File: config.mk
export PLATFORM = ihp-sg13g2
export DESIGN_NAME = map_table_recovery_ctrl
export DESIGN_NICKNAME = d
export VERILOG_FILES = /design/src/rtl/map_table_recovery_ctrl.sv
export SDC_FILE = /design/constraint.sdc
export NUM_CORES = 1
export LEC_CHECK = 0
export BUFFER_PORTS_ARGS = -buffer_cell sg13g2_buf_2
export CORE_MARGIN = 24
export CORE_UTILIZATION = 40
export DETAILED_ROUTE_END_ITERATION = 10
export PLACE_DENSITY = 0.68
export SYNTH_ARGS = -nofsm -noshare
export SYNTH_HDL_FRONTEND = slang
export SYNTH_SLANG_ARGS = --single-unit
File: constraint.sdc
create_clock -name CLK -period 1.6 [get_ports CLK]
set_input_delay 0.24 -clock CLK [delete_from_list [all_inputs] [get_ports CLK]]
set_output_delay 0.24 -clock CLK [all_outputs]
set_load 0.03 [all_outputs]
File: src/rtl/map_table_recovery_ctrl.sv
// rtl/map_table_recovery_ctrl.sv - branch recovery sequencer for the rename map table
// Frees or restores checkpoints, falls back to a youngest-first ROB walk, then rolls back the ROB tail.
module map_table_recovery_ctrl #(
    parameter int NUM_ARCH_REGS      = 32,
    parameter int NUM_PHYS_REGS      = 64,
    parameter int ROB_DEPTH          = 16,
    parameter int CHECKPOINT_COLUMNS = 4,
    localparam int AW = $clog2(NUM_ARCH_REGS),
    localparam int PW = $clog2(NUM_PHYS_REGS),
    localparam int RW = $clog2(ROB_DEPTH),
    localparam int CW = $clog2(CHECKPOINT_COLUMNS)
) (
    input  logic          CLK,
    input  logic          RST,
    input  logic          resolve_valid,
    input  logic          resolve_mispredict,
    input  logic [RW-1:0] resolve_ROB_index,
    input  logic          resolve_has_checkpoint,
    input  logic [CW-1:0] resolve_safe_column,
    input  logic [RW-1:0] rob_tail_index,
    output logic [RW-1:0] rob_read_index,
    input  logic          rob_read_dest_valid,
    input  logic [AW-1:0] rob_read_dest_arch_reg_tag,
    input  logic [PW-1:0] rob_read_safe_phys_reg_tag,
    input  logic [PW-1:0] rob_read_speculated_phys_reg_tag,
    output logic          revert_valid,
    output logic [AW-1:0] revert_dest_arch_reg_tag,
    output logic [PW-1:0] revert_safe_dest_phys_reg_tag,
    output logic [PW-1:0] revert_speculated_dest_phys_reg_tag,
    output logic          restore_checkpoint_valid,
    output logic          restore_checkpoint_speculate_failed,
    output logic [RW-1:0] restore_checkpoint_ROB_index,
    output logic [CW-1:0] restore_checkpoint_safe_column,
    input  logic          restore_checkpoint_success,
    output logic          rob_rollback_valid,
    output logic [RW-1:0] rob_rollback_tail_index,
    output logic          busy
);

    typedef enum logic [2:0] {
        S_IDLE,
        S_FREE_CKPT,
        S_RESTORE,
        S_WALK,
        S_DONE
    } state_t;

    localparam logic [RW-1:0] ONE = RW'(1);

    state_t        state_q;
    logic [RW-1:0] br_idx_q;
    logic [RW-1:0] walk_ptr_q;
    logic [CW-1:0] safe_col_q;

    logic [RW-1:0] tail_m1;
    logic [RW-1:0] br_plus1;
    logic          walking;
    logic          done;

    assign tail_m1  = rob_tail_index - ONE;
    assign br_plus1 = br_idx_q + ONE;
    assign walking  = (state_q == S_WALK);
    assign done     = (state_q == S_DONE);

    always_ff @(posedge CLK) begin
        if (RST) begin
            state_q    <= S_IDLE;
            br_idx_q   <= '0;
            walk_ptr_q <= '0;
            safe_col_q <= '0;
        end else begin
            case (state_q)
                S_IDLE: begin
                    if (resolve_valid) begin
                        br_idx_q   <= resolve_ROB_index;
                        safe_col_q <= resolve_safe_column;
                        walk_ptr_q <= tail_m1;
                        if (!resolve_mispredict)
                            state_q <= resolve_has_checkpoint ? S_FREE_CKPT : S_IDLE;
                        else if (resolve_has_checkpoint)
                            state_q <= S_RESTORE;
                        else
                            state_q <= (tail_m1 == resolve_ROB_index) ? S_DONE : S_WALK;
                    end
                end
                S_FREE_CKPT: state_q <= S_IDLE;
                S_RESTORE: begin
                    // A refused restore means the checkpoint no longer matches; walk from the current tail.
                    if (restore_checkpoint_success) begin
                        state_q <= S_DONE;
                    end else begin
                        walk_ptr_q <= tail_m1;
                        state_q    <= (tail_m1 == br_idx_q) ? S_DONE : S_WALK;
                    end
                end
                S_WALK: begin
                    if (walk_ptr_q == br_plus1)
                        state_q <= S_DONE;
                    else
                        walk_ptr_q <= walk_ptr_q - ONE;
                end
                S_DONE:  state_q <= S_IDLE;
                default: state_q <= S_IDLE;
            endcase
        end
    end

    assign busy                                = (state_q != S_IDLE);
    assign restore_checkpoint_valid            = (state_q == S_FREE_CKPT) || (state_q == S_RESTORE);
    assign restore_checkpoint_speculate_failed = (state_q == S_RESTORE);
    assign restore_checkpoint_ROB_index        = restore_checkpoint_valid ? br_idx_q : '0;
    assign restore_checkpoint_safe_column      = restore_checkpoint_valid ? safe_col_q : '0;

    assign rob_read_index                      = walking ? walk_ptr_q : '0;
    assign revert_valid                        = walking && rob_read_dest_valid;
    assign revert_dest_arch_reg_tag            = walking ? rob_read_dest_arch_reg_tag : '0;
    assign revert_safe_dest_phys_reg_tag       = walking ? rob_read_safe_phys_reg_tag : '0;
    assign revert_speculated_dest_phys_reg_tag = walking ? rob_read_speculated_phys_reg_tag : '0;

    assign rob_rollback_valid                  = done;
    assign rob_rollback_tail_index             = done ? br_plus1 : '0;

    always_ff @(posedge CLK) begin
        if (!RST) begin
            if (state_q == S_FREE_CKPT)
                assert (restore_checkpoint_success);
            if (busy)
                assert (!resolve_valid);
            assert (!(revert_valid && restore_checkpoint_valid));
        end
    end

endmodule

**Yosys cells after proc, flatten, opt, wreduce, memory -nomap -nowiden**

Index checks and enable logic that the tools add are counted.

- Word-level logic and storage cells: 46
- Input bits: 34
- Flip-flop bits (word level): 13

- Equal/unequal tests: 11
- Add/subtract/negate cells: 3
- Multiplexer cells: 20
- Reductions and logical operators: 8

Operators by type and width:

| cell | number |
|---|---|
| 4-bit two-way mux | 6 |
| 3-bit two-way mux | 7 |
| 4-bit equality test | 3 |
| 6-bit two-way mux | 2 |
| 4-bit one-hot mux with 3 select lines | 1 |
| 3-bit one-hot mux with 3 select lines | 1 |
| 4-bit by 1-bit subtractor with 4-bit output (second input constant) | 2 |
| 3-bit by 2-bit equality test with 1-bit output (second input constant) | 2 |
| 2-bit != test (second input constant) | 3 |
| 3-bit nonzero test | 2 |
| 5-bit two-way mux | 1 |
| 4-bit by 1-bit adder with 4-bit output (second input constant) | 1 |
| 2-bit AND reduction | 2 |
| 4-bit AND reduction | 1 |
| 3-bit by 1-bit equality test with 1-bit output (second input constant) | 1 |
| 3-bit equality test (second input constant) | 1 |
| 3-bit logical NOT | 1 |
| 2-bit two-way mux | 1 |
| 2-bit by 1-bit != test with 1-bit output (second input constant) | 1 |
| 1-bit logical AND | 1 |
| 1-bit logical OR | 1 |
| 1-bit two-way mux | 1 |

**Depth between registers and ports, before layout**

Gate-level depths: netlist (run 1).

- Depth in word-level cells: 7
- Mapped depth: 7

**Least setup slack after synthesis (run 1)**

No wires, ideal clock.

- Path kind: input to register
- From: in rob_tail_index[0]
- To: reg state_q[2]
- Stages: 7
- Arrival time: 1053 ps
- Setup slack: 425 ps
- Cells stage by stage: buf_2 or3_1 xnor2_1 xor2_1 o21ai_1 a221oi_1 nor2_1

- Longest elaborated chain between the ends: 7

Ends and longest elaborated chain:

| what | RTL line | RTL |
|---|---|---|
| from (decl) | 20 | `input logic [RW-1:0] rob_tail_index,` |
| 4-bit by 1-bit subtractor with 4-bit output (*) | 60 | `assign tail_m1 = rob_tail_index - ONE;` |
| 4-bit equality test | 83 | `state_q <= (tail_m1 == resolve_ROB_index) ? S_DONE : S_WALK;` |
| 3-bit two-way mux | 83 |  |
| 3-bit two-way mux | 80 | `else if (resolve_has_checkpoint)` |
| 3-bit two-way mux | 78 | `if (!resolve_mispredict)` |
| 3-bit two-way mux | 74 | `if (resolve_valid) begin` |
| 3-bit one-hot mux with 3 select lines (*) | 72 | `case (state_q)` |
| to (signal assigned) | 79 | `state_q <= resolve_has_checkpoint ? S_FREE_CKPT : S_IDLE;` |
| to (signal assigned) | 83 |  |
| to (signal assigned) | 93 | `state_q <= (tail_m1 == br_idx_q) ? S_DONE : S_WALK;` |
| to (decl) | 50 | `state_t state_q;` |

Every way passes the cells marked *; elsewhere a longest branch is shown, timed or not. The select of a mux whose other input is x is not followed.
A chain may end at the register's enable or synchronous reset.

**Worst setup path in the final report (run 1)**

- From: reg state_q[1]
- To: out revert_valid

- Longest elaborated chain between the ends: 2

Ends and longest elaborated chain:

| what | RTL line | RTL |
|---|---|---|
| 3-bit by 2-bit equality test with 1-bit output | 62 | `assign walking = (state_q == S_WALK);` |
| 1-bit logical AND | 115 | `assign revert_valid = walking && rob_read_dest_valid;` |
| to (decl) | 26 | `output logic revert_valid,` |

Every way passes these cells.

==> metrics, run 1 <==
I/O Pins=70; Synth Cell Area=2172 um2; Metal2 WL=2870 um; FMAX=688.0 MHz; CTS hold repair buffers=0; status=finished, final reports clean; Syn. warnings=1; DIE WIDTH=121.7 um; first-pass GRT wire length=9014 um; register area=636.9 um2; Final Cycle Share=90.84%; drt total wl=6049 um; routed vias/inst=5.170; CORE AREA=4997 um2; top cells by area, synth=dfrbpq_1 (29%), and2_1 (14%), nand2_1 (6.7%); dominant synthesized flop cell=dfrbpq_1; commonest non-fill, non-tap cell in the layout=buf_2; max-slew violations=0; Cell variety after synth=25; largest net degree at the start of global routing=9; number of buffers created by CTS=3; Cells after Synth=174; final setup vio count=0; FP Rows=18; Metal3 WL post-DR=3152 um; CP required=1.36 ns; gpl congestion=0.5912; via count=1339; Yosys reg bits=13; Yosys top cell area share=29.32%; share of cells above drive strength 1=28.96%; VDD IR max=23.73 mV; htree depth=1; sequential-to-total area share from yosys stat=29.32%; antenna violations before repair=0; drt wl/cell=23.36 um; Clock Latency Late Sink=0.18 ns; RSZ-0062 raised after global routing=no; Nets=294; crit start category=flop; Critical Path Sink Type=output port; root buf cell=buf_4; DP Area=2867 um2; Most common cell on crit path=buf_2; DR DRC count=0; post-detailed-route count of antenna-violating nets=0; CP top delay family=buffers and inverters; postcts setup bufs=0; final hold vios=0; syn_area_per_cell=12.48 um2; class of the most critical setup path=reg -> out; PD cells=311.7 nW/um2; Min-Delay Path Class=in -> reg; Starting Density=43.46%; Final HPWL DP=5217 um; CTS tree=built; Non-Filler Instances=259; Synth area leader=dfrbpq_1; fill cell count=304; clock skew=0.005670 ns; Layout area overhead=34.25%; final worst path period need=1.453 ns; Metal4 routed wirelength=26 um; # diodes=0; worst-path fanout max=8; total die area=14810 um2; CP arrival=1.21 ns; headroom to the max-slew limit=87.09%; commonest cells after routing, fill and taps aside=buf_2 (70), and2_1 (34), nand2_1 (20), nor2_1 (16), a21oi_1 (14); max-fanout violation count=0; worst slew pin tran=0.3238 ns; vias in the first global route=1363; max_cap viols=0; worst path bufs/invs=3; clock buffer depth=2; CTS sink cnt=13; CP peak stage delay=0.25 ns; clk slew on worst S/H paths=0.05 ns; setup tns final=0 ns; gr ovfl total=0; worst-path cell chain=nand2_1 -> nor2_1 -> buf_2 -> buf_1 -> and2_1 -> buf_2; Total GRT Usage=5.486%; cts repair resizes=0; initial DRC count=81; footprint of the multi-input gates=1422 um2; # port buffers=69; Die H=121.7 um; Cells after DPL=255; final instance area=2916 um2; n_taps=0; Worst path slowest cell=dfrbpq_1; Initial DRT Pass Iterations=5; leakage=0.1425 uW
## synthesized netlist by cell type (2+ instances only)
library cell	n
nand3b_1	4
dfrbpq_1	13
nor3_1	7
and2_1	34
nand3_1	3
a221oi_1	5
buf_1	5
mux2_1	3
xor2_1	6
inv_1	5
a22oi_1	3
nor2b_1	3
nand2_1	20
nor2_1	16
xnor2_1	6
or3_1	2
buf_2	2
nand2b_1	6
a21oi_1	14
or2_1	5
o21ai_1	8
## power by group
part / switching, uW / internal [uW]
clock: 76.0 / 71.3
sequential: 27.4 / 478
combinational: 143 / 113
total: 247 / 662
## path summary, 6_finish.rpt
kind / start / end / slack [ns] / cells past startpoint
max: state_q[1] / revert_valid / 0.15 / 6
min: RST / safe_col_q[0] / 0.21 / 2
max reg2reg: br_idx_q[0] / walk_ptr_q[1] / 0.20 / 7
min reg2reg: safe_col_q[0] / safe_col_q[0] / 0.30 / 2
## logic make-up (layout without fill, tap and decap cells)
logic type,after synthesis,in the layout,share of synthesized area [%]
mux,3,3,2.506
flops,13,13,29.32
other cells,1,13,0.3342
compound gates,31,31,14.70
buf+inv,13,86,4.846
simple gates,101,101,40.27
xor+xnor,12,12,8.020
## cell type report
type	instances	share of cell area, %
clock inverter	1	0.1867
inverter	5	0.9334
clock buffer	3	1.493
sequential	13	21.84
tie	13	3.236
timing repair buffer	77	23.52
multi-input combinational	147	48.79
## through the flow
| stage | hold slack [ns] | setup slack [ns] | power (uW) | utilization (%) |
|---|---|---|---|---|
| 5_1_grt | 0.2037 | 0.03162 | 959.6 | 58.35 |
| 4_1_cts | 0.2009 | 0.1364 | 912.9 | 58.35 |
| 2_1_floorplan | 0.2766 | 0.4246 | 683.5 | - |
| 6_report | 0.2064 | 0.1466 | 908.7 | 58.35 |
| 3_3_place_gp | 0.2891 | 0.2827 | 766.1 | 57.37 |
| 3_5_place_dp | 0.2955 | 0.2492 | 767.6 | 57.37 |
## state kept, by name, indices dropped and copies added, names as in the netlist
signal      flops
walk_ptr_q      4
br_idx_q        4
state_q         3
safe_col_q      2
## layer usage
metal / vias up / part of all wire [%] / GRT usage [%]
Metal4: 0 / 0.43 / 0
Metal2: 583 / 47 / 12.67
Metal3: 9 / 52 / 9.598
Metal1: 747 / - / -
Metal5: - / 0 / 0
Power figures use the tool's default switching activity.
==> run 2: changes to the inputs <==
--- a/config.mk
+++ b/config.mk
@@ -5,11 +5,13 @@
 export SDC_FILE = /design/constraint.sdc
 export NUM_CORES = 1
 export LEC_CHECK = 0
+export ABC_AREA = 1
 export BUFFER_PORTS_ARGS = -buffer_cell sg13g2_buf_2
 export CORE_MARGIN = 24
 export CORE_UTILIZATION = 40
 export DETAILED_ROUTE_END_ITERATION = 10
 export PLACE_DENSITY = 0.68
+export SLEW_MARGIN = 20
 export SYNTH_ARGS = -nofsm -noshare
 export SYNTH_HDL_FRONTEND = slang
 export SYNTH_SLANG_ARGS = --single-unit
==> metrics, run 2 <==
headroom to the max-slew limit=86.89% (was 87.09%); Min-Delay Path Class=in -> reg (unchanged); root buf cell=buf_4 (unchanged); worst-path cell chain=nand2_1 -> nor2_2 -> inv_2 -> buf_2 -> buf_1 -> nor2b_1 -> buf_2 (was nand2_1 -> nor2_1 -> buf_2 -> buf_1 -> and2_1 -> buf_2); Critical Path Sink Type=output port (unchanged); Final HPWL DP=5093 um (was 5217 um); Hold Path Origin=RST (unchanged); reg2reg path depth=11 (was 7); Final Cycle Share=89.13% (was 90.84%); PD cells=438.0 nW/um2 (was 311.7 nW/um2); Cells after Synth=188 (was 174); htree depth=1 (unchanged); Nets=309 (was 294); clk slew on worst S/H paths=0.05 ns (about the same); Seq pwr share=45.4% (was 55.6%); DP Area=2834 um2 (was 2867 um2); Cell variety after synth=19 (was 25); FMAX=701.2 MHz (was 688.0 MHz); Reg-to-Reg End=walk_ptr_q[2] (was walk_ptr_q[1]); share of cells above drive strength 1=29.93% (was 28.96%); worst-path fanout max=8 (unchanged); switching part of the total power=35.12% (was 27.15%); most common cell in the netlist=nand2_1 (was and2_1); largest net degree at the start of global routing=9 (unchanged); number of buffers created by CTS=3 (unchanged); worst reg-to-reg setup slack=0.40 ns (was 0.20 ns); post-detailed-route count of antenna-violating nets=0 (unchanged); Worst path slowest cell=dfrbpq_1 (unchanged); dominant synthesized flop cell=dfrbpq_1 (unchanged); max-fanout violation count=0 (unchanged); n_taps=0 (unchanged); gpl congestion=0.5381 (was 0.5912); total die area=14560 um2 (was 14810 um2); crit start category=flop (unchanged); max_cap viols=0 (unchanged); Syn. warnings=1 (unchanged); CORE AREA=4932 um2 (was 4997 um2); Synth area leader=dfrbpq_1 (unchanged); Most common cell on crit path=buf_2 (unchanged); Regs by FF count=br_idx_q x4, walk_ptr_q x4, state_q x3 (unchanged); CP required=1.36 ns (about the same); Layout area overhead=36.51% (was 34.25%); # diodes=0 (unchanged); Total GRT Usage=5.370% (was 5.486%); antenna violations before repair=0 (unchanged); P_int=819.1 uW (was 661.9 uW); postcts setup bufs=0 (unchanged); Synth Cell Area=2112 um2 (was 2172 um2); Logic pwr share=43.1% (was 28.2%); Initial DRT Pass Iterations=3 (was 5); CP arrival=1.19 ns (was 1.21 ns); reg-to-reg startpoint=br_idx_q[0] (unchanged); class of the most critical setup path=reg -> out (unchanged); drt wl/cell=21.11 um (was 23.36 um); Yosys reg bits=13 (unchanged); CTS tree=built (unchanged); status=finished, final reports clean (unchanged); CP peak stage delay=0.20 ns (was 0.25 ns); final hold vios=0 (unchanged); Util after Layout=58.46% (was 58.35%); Yosys top cell area share=30.15% (was 29.32%); Clock Latency Late Sink=0.17 ns (was 0.18 ns); vias in the first global route=1428 (was 1363); RSZ-0062 raised after global routing=no (unchanged); WHS Path Cells=3 (was 2); routed vias/inst=4.737 (was 5.170); FP Rows=18 (unchanged); commonest non-fill, non-tap cell in the layout=buf_2 (unchanged); I/O Pins=70 (unchanged); Sw Pwr=443.6 uW (was 246.7 uW); leakage=0.1384 uW (was 0.1425 uW); Worst Hold Path EP=state_q[2] (was safe_col_q[0]); DIE WIDTH=120.7 um (was 121.7 um); Commonest cells post-synth=nand2_1 (31), nor2_1 (29), nor2b_1 (27), inv_1 (20), nand3_1 (14) (was and2_1 (34), nand2_1 (20), nor2_1 (16), a21oi_1 (14), dfrbpq_1 (13)); Starting Density=42.83% (was 43.46%); top cells by area, synth=dfrbpq_1 (30%), nor2b_1 (12%), nand2_1 (11%) (was dfrbpq_1 (29%), and2_1 (14%), nand2_1 (6.7%)); cts repair resizes=0 (unchanged); post-place setup slack=0.3523 ns (was 0.2492 ns); drt total wl=5784 um (was 6049 um); CTS sink cnt=13 (unchanged); clock buffer depth=2 (unchanged); final instance area=2883 um2 (was 2916 um2); # port buffers=69 (unchanged); syn_area_per_cell=11.23 um2 (was 12.48 um2); initial DRC count=21 (was 81); via count=1298 (was 1339); Die H=120.7 um (was 121.7 um); first-pass GRT wire length=8748 um (was 9014 um); VDD IR max=4.979 mV (was 23.73 mV); gr ovfl total=0 (unchanged); worst slew pin tran=0.3287 ns (was 0.3238 ns); CTS hold repair buffers=0 (unchanged); DR DRC count=0 (unchanged); sequential-to-total area share from yosys stat=30.15% (was 29.32%); clock share of power=11.5% (was 16.2%); commonest cells after routing, fill and taps aside=buf_2 (70), nand2_1 (31), nor2_1 (29), nor2b_1 (27), inv_1 (21) (was buf_2 (70), and2_1 (34), nand2_1 (20), nor2_1 (16), a21oi_1 (14)); max-slew violations=0 (unchanged); final worst path period need=1.426 ns (was 1.453 ns); setup tns final=0 ns (unchanged); final setup vio count=0 (unchanged); clock skew=0.0007083 ns (was 0.005670 ns); Worst Slack Setup Final=0.1739 ns (was 0.1466 ns)
## run 2: changes by cell type after synthesis, moves of 4 or more
| cell | before | now |
|---|---|---|
| nand2_2 | 0 | 6 |
| nand3b_1 | 4 | 0 |
| and2_1 | 34 | 0 |
| inv_1 | 5 | 20 |
| a221oi_1 | 5 | 0 |
| nor3_1 | 7 | 1 |
| nand3_1 | 3 | 14 |
| nand2_1 | 20 | 31 |
| nor2b_1 | 3 | 27 |
| nor2_1 | 16 | 29 |
| or2_1 | 5 | 0 |
## run 2: power groups by stage
stage / Combinational (uW) / Sequential [uW] / Clock, uW
final: 544 / 574 / 145
after global routing: 606 / 580 / 160
after CTS: 551 / 574 / 149
after detailed placement: 547 / 580 / 0
after global placement: 548 / 579 / 0
after floorplan: 395 / 569 / 0
## run 2: cell families after synthesis
logic type                count (synthesis)  share of synthesized area [%]
other                                     1                         0.3436
AOI/OAI and AO/OA                        22                          9.622
buffers and inverters                    25                          6.873
DFF                                      13                          30.15
and+or+nand+nor                         116                          45.45
xor gates and xnor gates                 11                          7.560
## run 2: through the flow
step / cells / total power, uW / hold slack [ns]
6_report: 274 / 1263 / 0.2635
5_1_grt: 274 / 1347 / 0.2715
4_1_cts: 274 / 1273 / 0.2570
3_5_place_dp: 270 / 1127 / 0.2902
3_3_place_gp: 270 / 1127 / 0.2861
2_1_floorplan: 200 / 963.5 / 0.2692
## run 2: worst max-delay path: cells and delay by family, from the launching register on
| kind | cells | cell delay (ns) |
|---|---|---|
| simple gates | 3 | 0.31 |
| flops | 1 | 0.20 |
| buf+inv | 4 | 0.49 |
## run 2: final cells by class
class | count | area, um2
clock buffers | 3 | 43.55
clock inverters | 1 | 5.443
fillers | 312 | 2048
inverters | 21 | 116.1
multi-input cells | 149 | 1323
flip-flops and latches | 13 | 636.9
tie cells | 13 | 94.35
repair buffers | 74 | 664.1
## run 2: worst max path at each step
| stage | start | slack [ns] | cells after the start | endpoint |
|---|---|---|---|---|
| 2_1_floorplan | state_q[2] | 0.48 | 7 | walk_ptr_q[0] |
| 3_3_place_gp | rob_tail_index[0] | 0.34 | 10 | state_q[2] |
| 3_5_place_dp | rob_tail_index[0] | 0.35 | 10 | state_q[2] |
| 4_1_cts | state_q[1] | 0.16 | 7 | revert_safe_dest_phys_reg_tag[1] |
| 5_1_grt | state_q[0] | 0.02 | 7 | revert_dest_arch_reg_tag[4] |
| 6_report | state_q[1] | 0.17 | 7 | revert_safe_dest_phys_reg_tag[1] |
## run 2: layer usage
metal	global-route usage, %	wire length (um)
Metal3	8.396	2456
Metal2	13.71	3290
Metal5	0	0
Metal4	0	38
==> run 3: changes to the inputs <==
--- a/config.mk
+++ b/config.mk
@@ -10,7 +10,8 @@
 export CORE_MARGIN = 24
 export CORE_UTILIZATION = 40
 export DETAILED_ROUTE_END_ITERATION = 10
-export PLACE_DENSITY = 0.68
+export PLACE_DENSITY_LB_ADDON = 0.25
+export RECOVER_POWER = 100
 export SLEW_MARGIN = 20
 export SYNTH_ARGS = -nofsm -noshare
 export SYNTH_HDL_FRONTEND = slang
==> metrics, run 3 (synthesis results as in run 2) <==
status=finished, final reports clean (unchanged); worst reg-to-reg setup slack=0.31 ns (was 0.40 ns); first-pass GRT wire length=8877 um (was 8748 um); final worst path period need=1.411 ns (was 1.426 ns); drt total wl=5822 um (was 5784 um); reg-to-reg startpoint=br_idx_q[0] (unchanged); routed vias/inst=4.865 (was 4.737); Final HPWL DP=5123 um (was 5093 um); PD cells=441.0 nW/um2 (was 438.0 nW/um2); root buf cell=buf_4 (unchanged); max-slew violations=0 (unchanged); clock skew=0.001737 ns (was 0.0007083 ns); Design Power=1243 uW (was 1263 uW); worst slew pin tran=0.3241 ns (was 0.3287 ns); I/O Pins=70 (unchanged); clk slew on worst S/H paths=0.05 ns (about the same); # port buffers=69 (unchanged); headroom to the max-slew limit=87.07% (was 86.89%); CTS sink cnt=13 (unchanged); Starting Density=42.83% (unchanged); fill cell count=321 (was 312); worst hold margin=0.2667 ns (was 0.2635 ns); Initial DRT Pass Iterations=5 (was 3); class of the most critical setup path=reg -> out (unchanged); post-detailed-route count of antenna-violating nets=0 (unchanged); commonest non-fill, non-tap cell in the layout=buf_2 (unchanged); leakage=0.1392 uW (was 0.1384 uW); Clock Latency Late Sink=0.17 ns (about the same); Worst Hold Path EP=state_q[2] (unchanged); setup tns final=0 ns (unchanged); final setup vio count=0 (unchanged); FP Rows=18 (unchanged); max_cap viols=0 (unchanged); crit start category=flop (unchanged); DIE WIDTH=120.7 um (unchanged); vias in the first global route=1401 (was 1428); commonest cells after routing, fill and taps aside=buf_2 (41), nand2_1 (34), buf_1 (33), nor2_1 (29), nor2b_1 (27) (was buf_2 (70), nand2_1 (31), nor2_1 (29), nor2b_1 (27), inv_1 (21)); reg2reg path depth=12 (was 11); gpl congestion=0.5656 (was 0.5381); share of cells above drive strength 1=17.88% (was 29.93%); Metal4 Usage GRT=0% (unchanged); Die H=120.7 um (unchanged); Final Cycle Share=88.19% (was 89.13%); WHS Path Cells=3 (unchanged); largest net degree at the start of global routing=9 (unchanged); Reg-to-Reg End=walk_ptr_q[2] (unchanged); cts repair resizes=0 (unchanged); Hold Path Origin=RST (unchanged); gr ovfl total=0 (unchanged); n_taps=0 (unchanged); CP arrival=1.17 ns (was 1.19 ns); worst-path fanout max=8 (unchanged); htree depth=1 (unchanged); number of buffers created by CTS=3 (unchanged); Nets=309 (unchanged); RSZ-0062 raised after global routing=no (unchanged); antenna violations before repair=0 (unchanged); initial DRC count=57 (was 21); FMAX=708.7 MHz (was 701.2 MHz); CP required=1.36 ns (about the same); # diodes=0 (unchanged); max-fanout violation count=0 (unchanged); Metal2 Usage GRT=14.01% (was 13.71%); Regs by FF count=br_idx_q x4, walk_ptr_q x4, state_q x3 (unchanged); DR DRC count=0 (unchanged); VDD IR max=2.813 mV (was 4.979 mV); Layout area overhead=33.42% (was 36.51%); Util after Layout=57.14% (was 58.46%); final hold vios=0 (unchanged); CTS tree=built (unchanged); Critical Path Sink Type=output port (unchanged); Total GRT Usage=5.476% (was 5.370%); clock buffer depth=2 (unchanged); CTS hold repair buffers=0 (unchanged); postcts setup bufs=0 (unchanged); Min-Delay Path Class=in -> reg (unchanged); via count=1333 (was 1298); total die area=14560 um2 (unchanged); CORE AREA=4932 um2 (unchanged); GRT Max-Usage Layer=Metal2 (unchanged); Metal3 usage=8.546% (was 8.396%); drt wl/cell=21.25 um (was 21.11 um)
[run 3: cell types whose count changed in the layout (fill, tap and decap cells not counted)]
cell,before,now
inv_2,1,0
buf_1,4,33
nand2_2,6,3
buf_2,70,41
nand2_1,31,34
inv_1,21,22
[run 3: layout make-up]
type | instances | area (um2) | share of cell area (%)
Clock buffer | 3 | 43.55 | 1.545
Clock inverter | 1 | 5.443 | 0.1932
Inverter | 21 | 114.3 | 4.057
Multi-Input combinational cell | 149 | 1312 | 46.56
Sequential cell | 13 | 636.9 | 22.60
Tie cell | 13 | 94.35 | 3.348
Timing Repair Buffer | 74 | 611.5 | 21.70
[run 3: metal layers]
layer   part of all wire (%)  wire length (um)
Metal2                    54              3166
Metal3                    45              2591
Metal4                   1.1                64
Metal5                     0                 0
[run 3: metrics by stage]
| step | setup WS [ns] | cells | instance area, um2 |
|---|---|---|---|
| 3_5_place_dp | 0.3634 | 270 | 2832 |
| 4_1_cts | 0.2451 | 274 | 2881 |
| 2_1_floorplan | 0.4787 | 200 | 2199 |
| 6_report | 0.1890 | 274 | 2818 |
| 3_3_place_gp | 0.3680 | 270 | 2832 |
| 5_1_grt | 0.06568 | 274 | 2818 |
[run 3: where the power goes]
group	internal (uW)	switching, uW
sequential	532	42.6
clock	71.1	71.4
combinational	199	326
total	802	440
[run 3: critical path, cell delays in order (launching register included)]
cell and delay, ns:
dfrbpq_1 0.20, nand2_1 0.09, nor2_2 0.13, inv_1 0.17
buf_1 0.17, nor2b_1 0.08, buf_1 0.17
[run 3: worst max path at each step]
| stage | cells after the start | to | from |
|---|---|---|---|
| detailed placement | 9 | state_q[2] | rob_tail_index[0] |
| global placement | 10 | state_q[2] | rob_tail_index[0] |
| finish | 6 | revert_speculated_dest_phys_reg_tag[3] | state_q[1] |
| global route | 6 | revert_safe_dest_phys_reg_tag[3] | state_q[1] |
| CTS | 6 | revert_dest_arch_reg_tag[0] | state_q[1] |
| floorplan | 7 | walk_ptr_q[0] | state_q[2] |
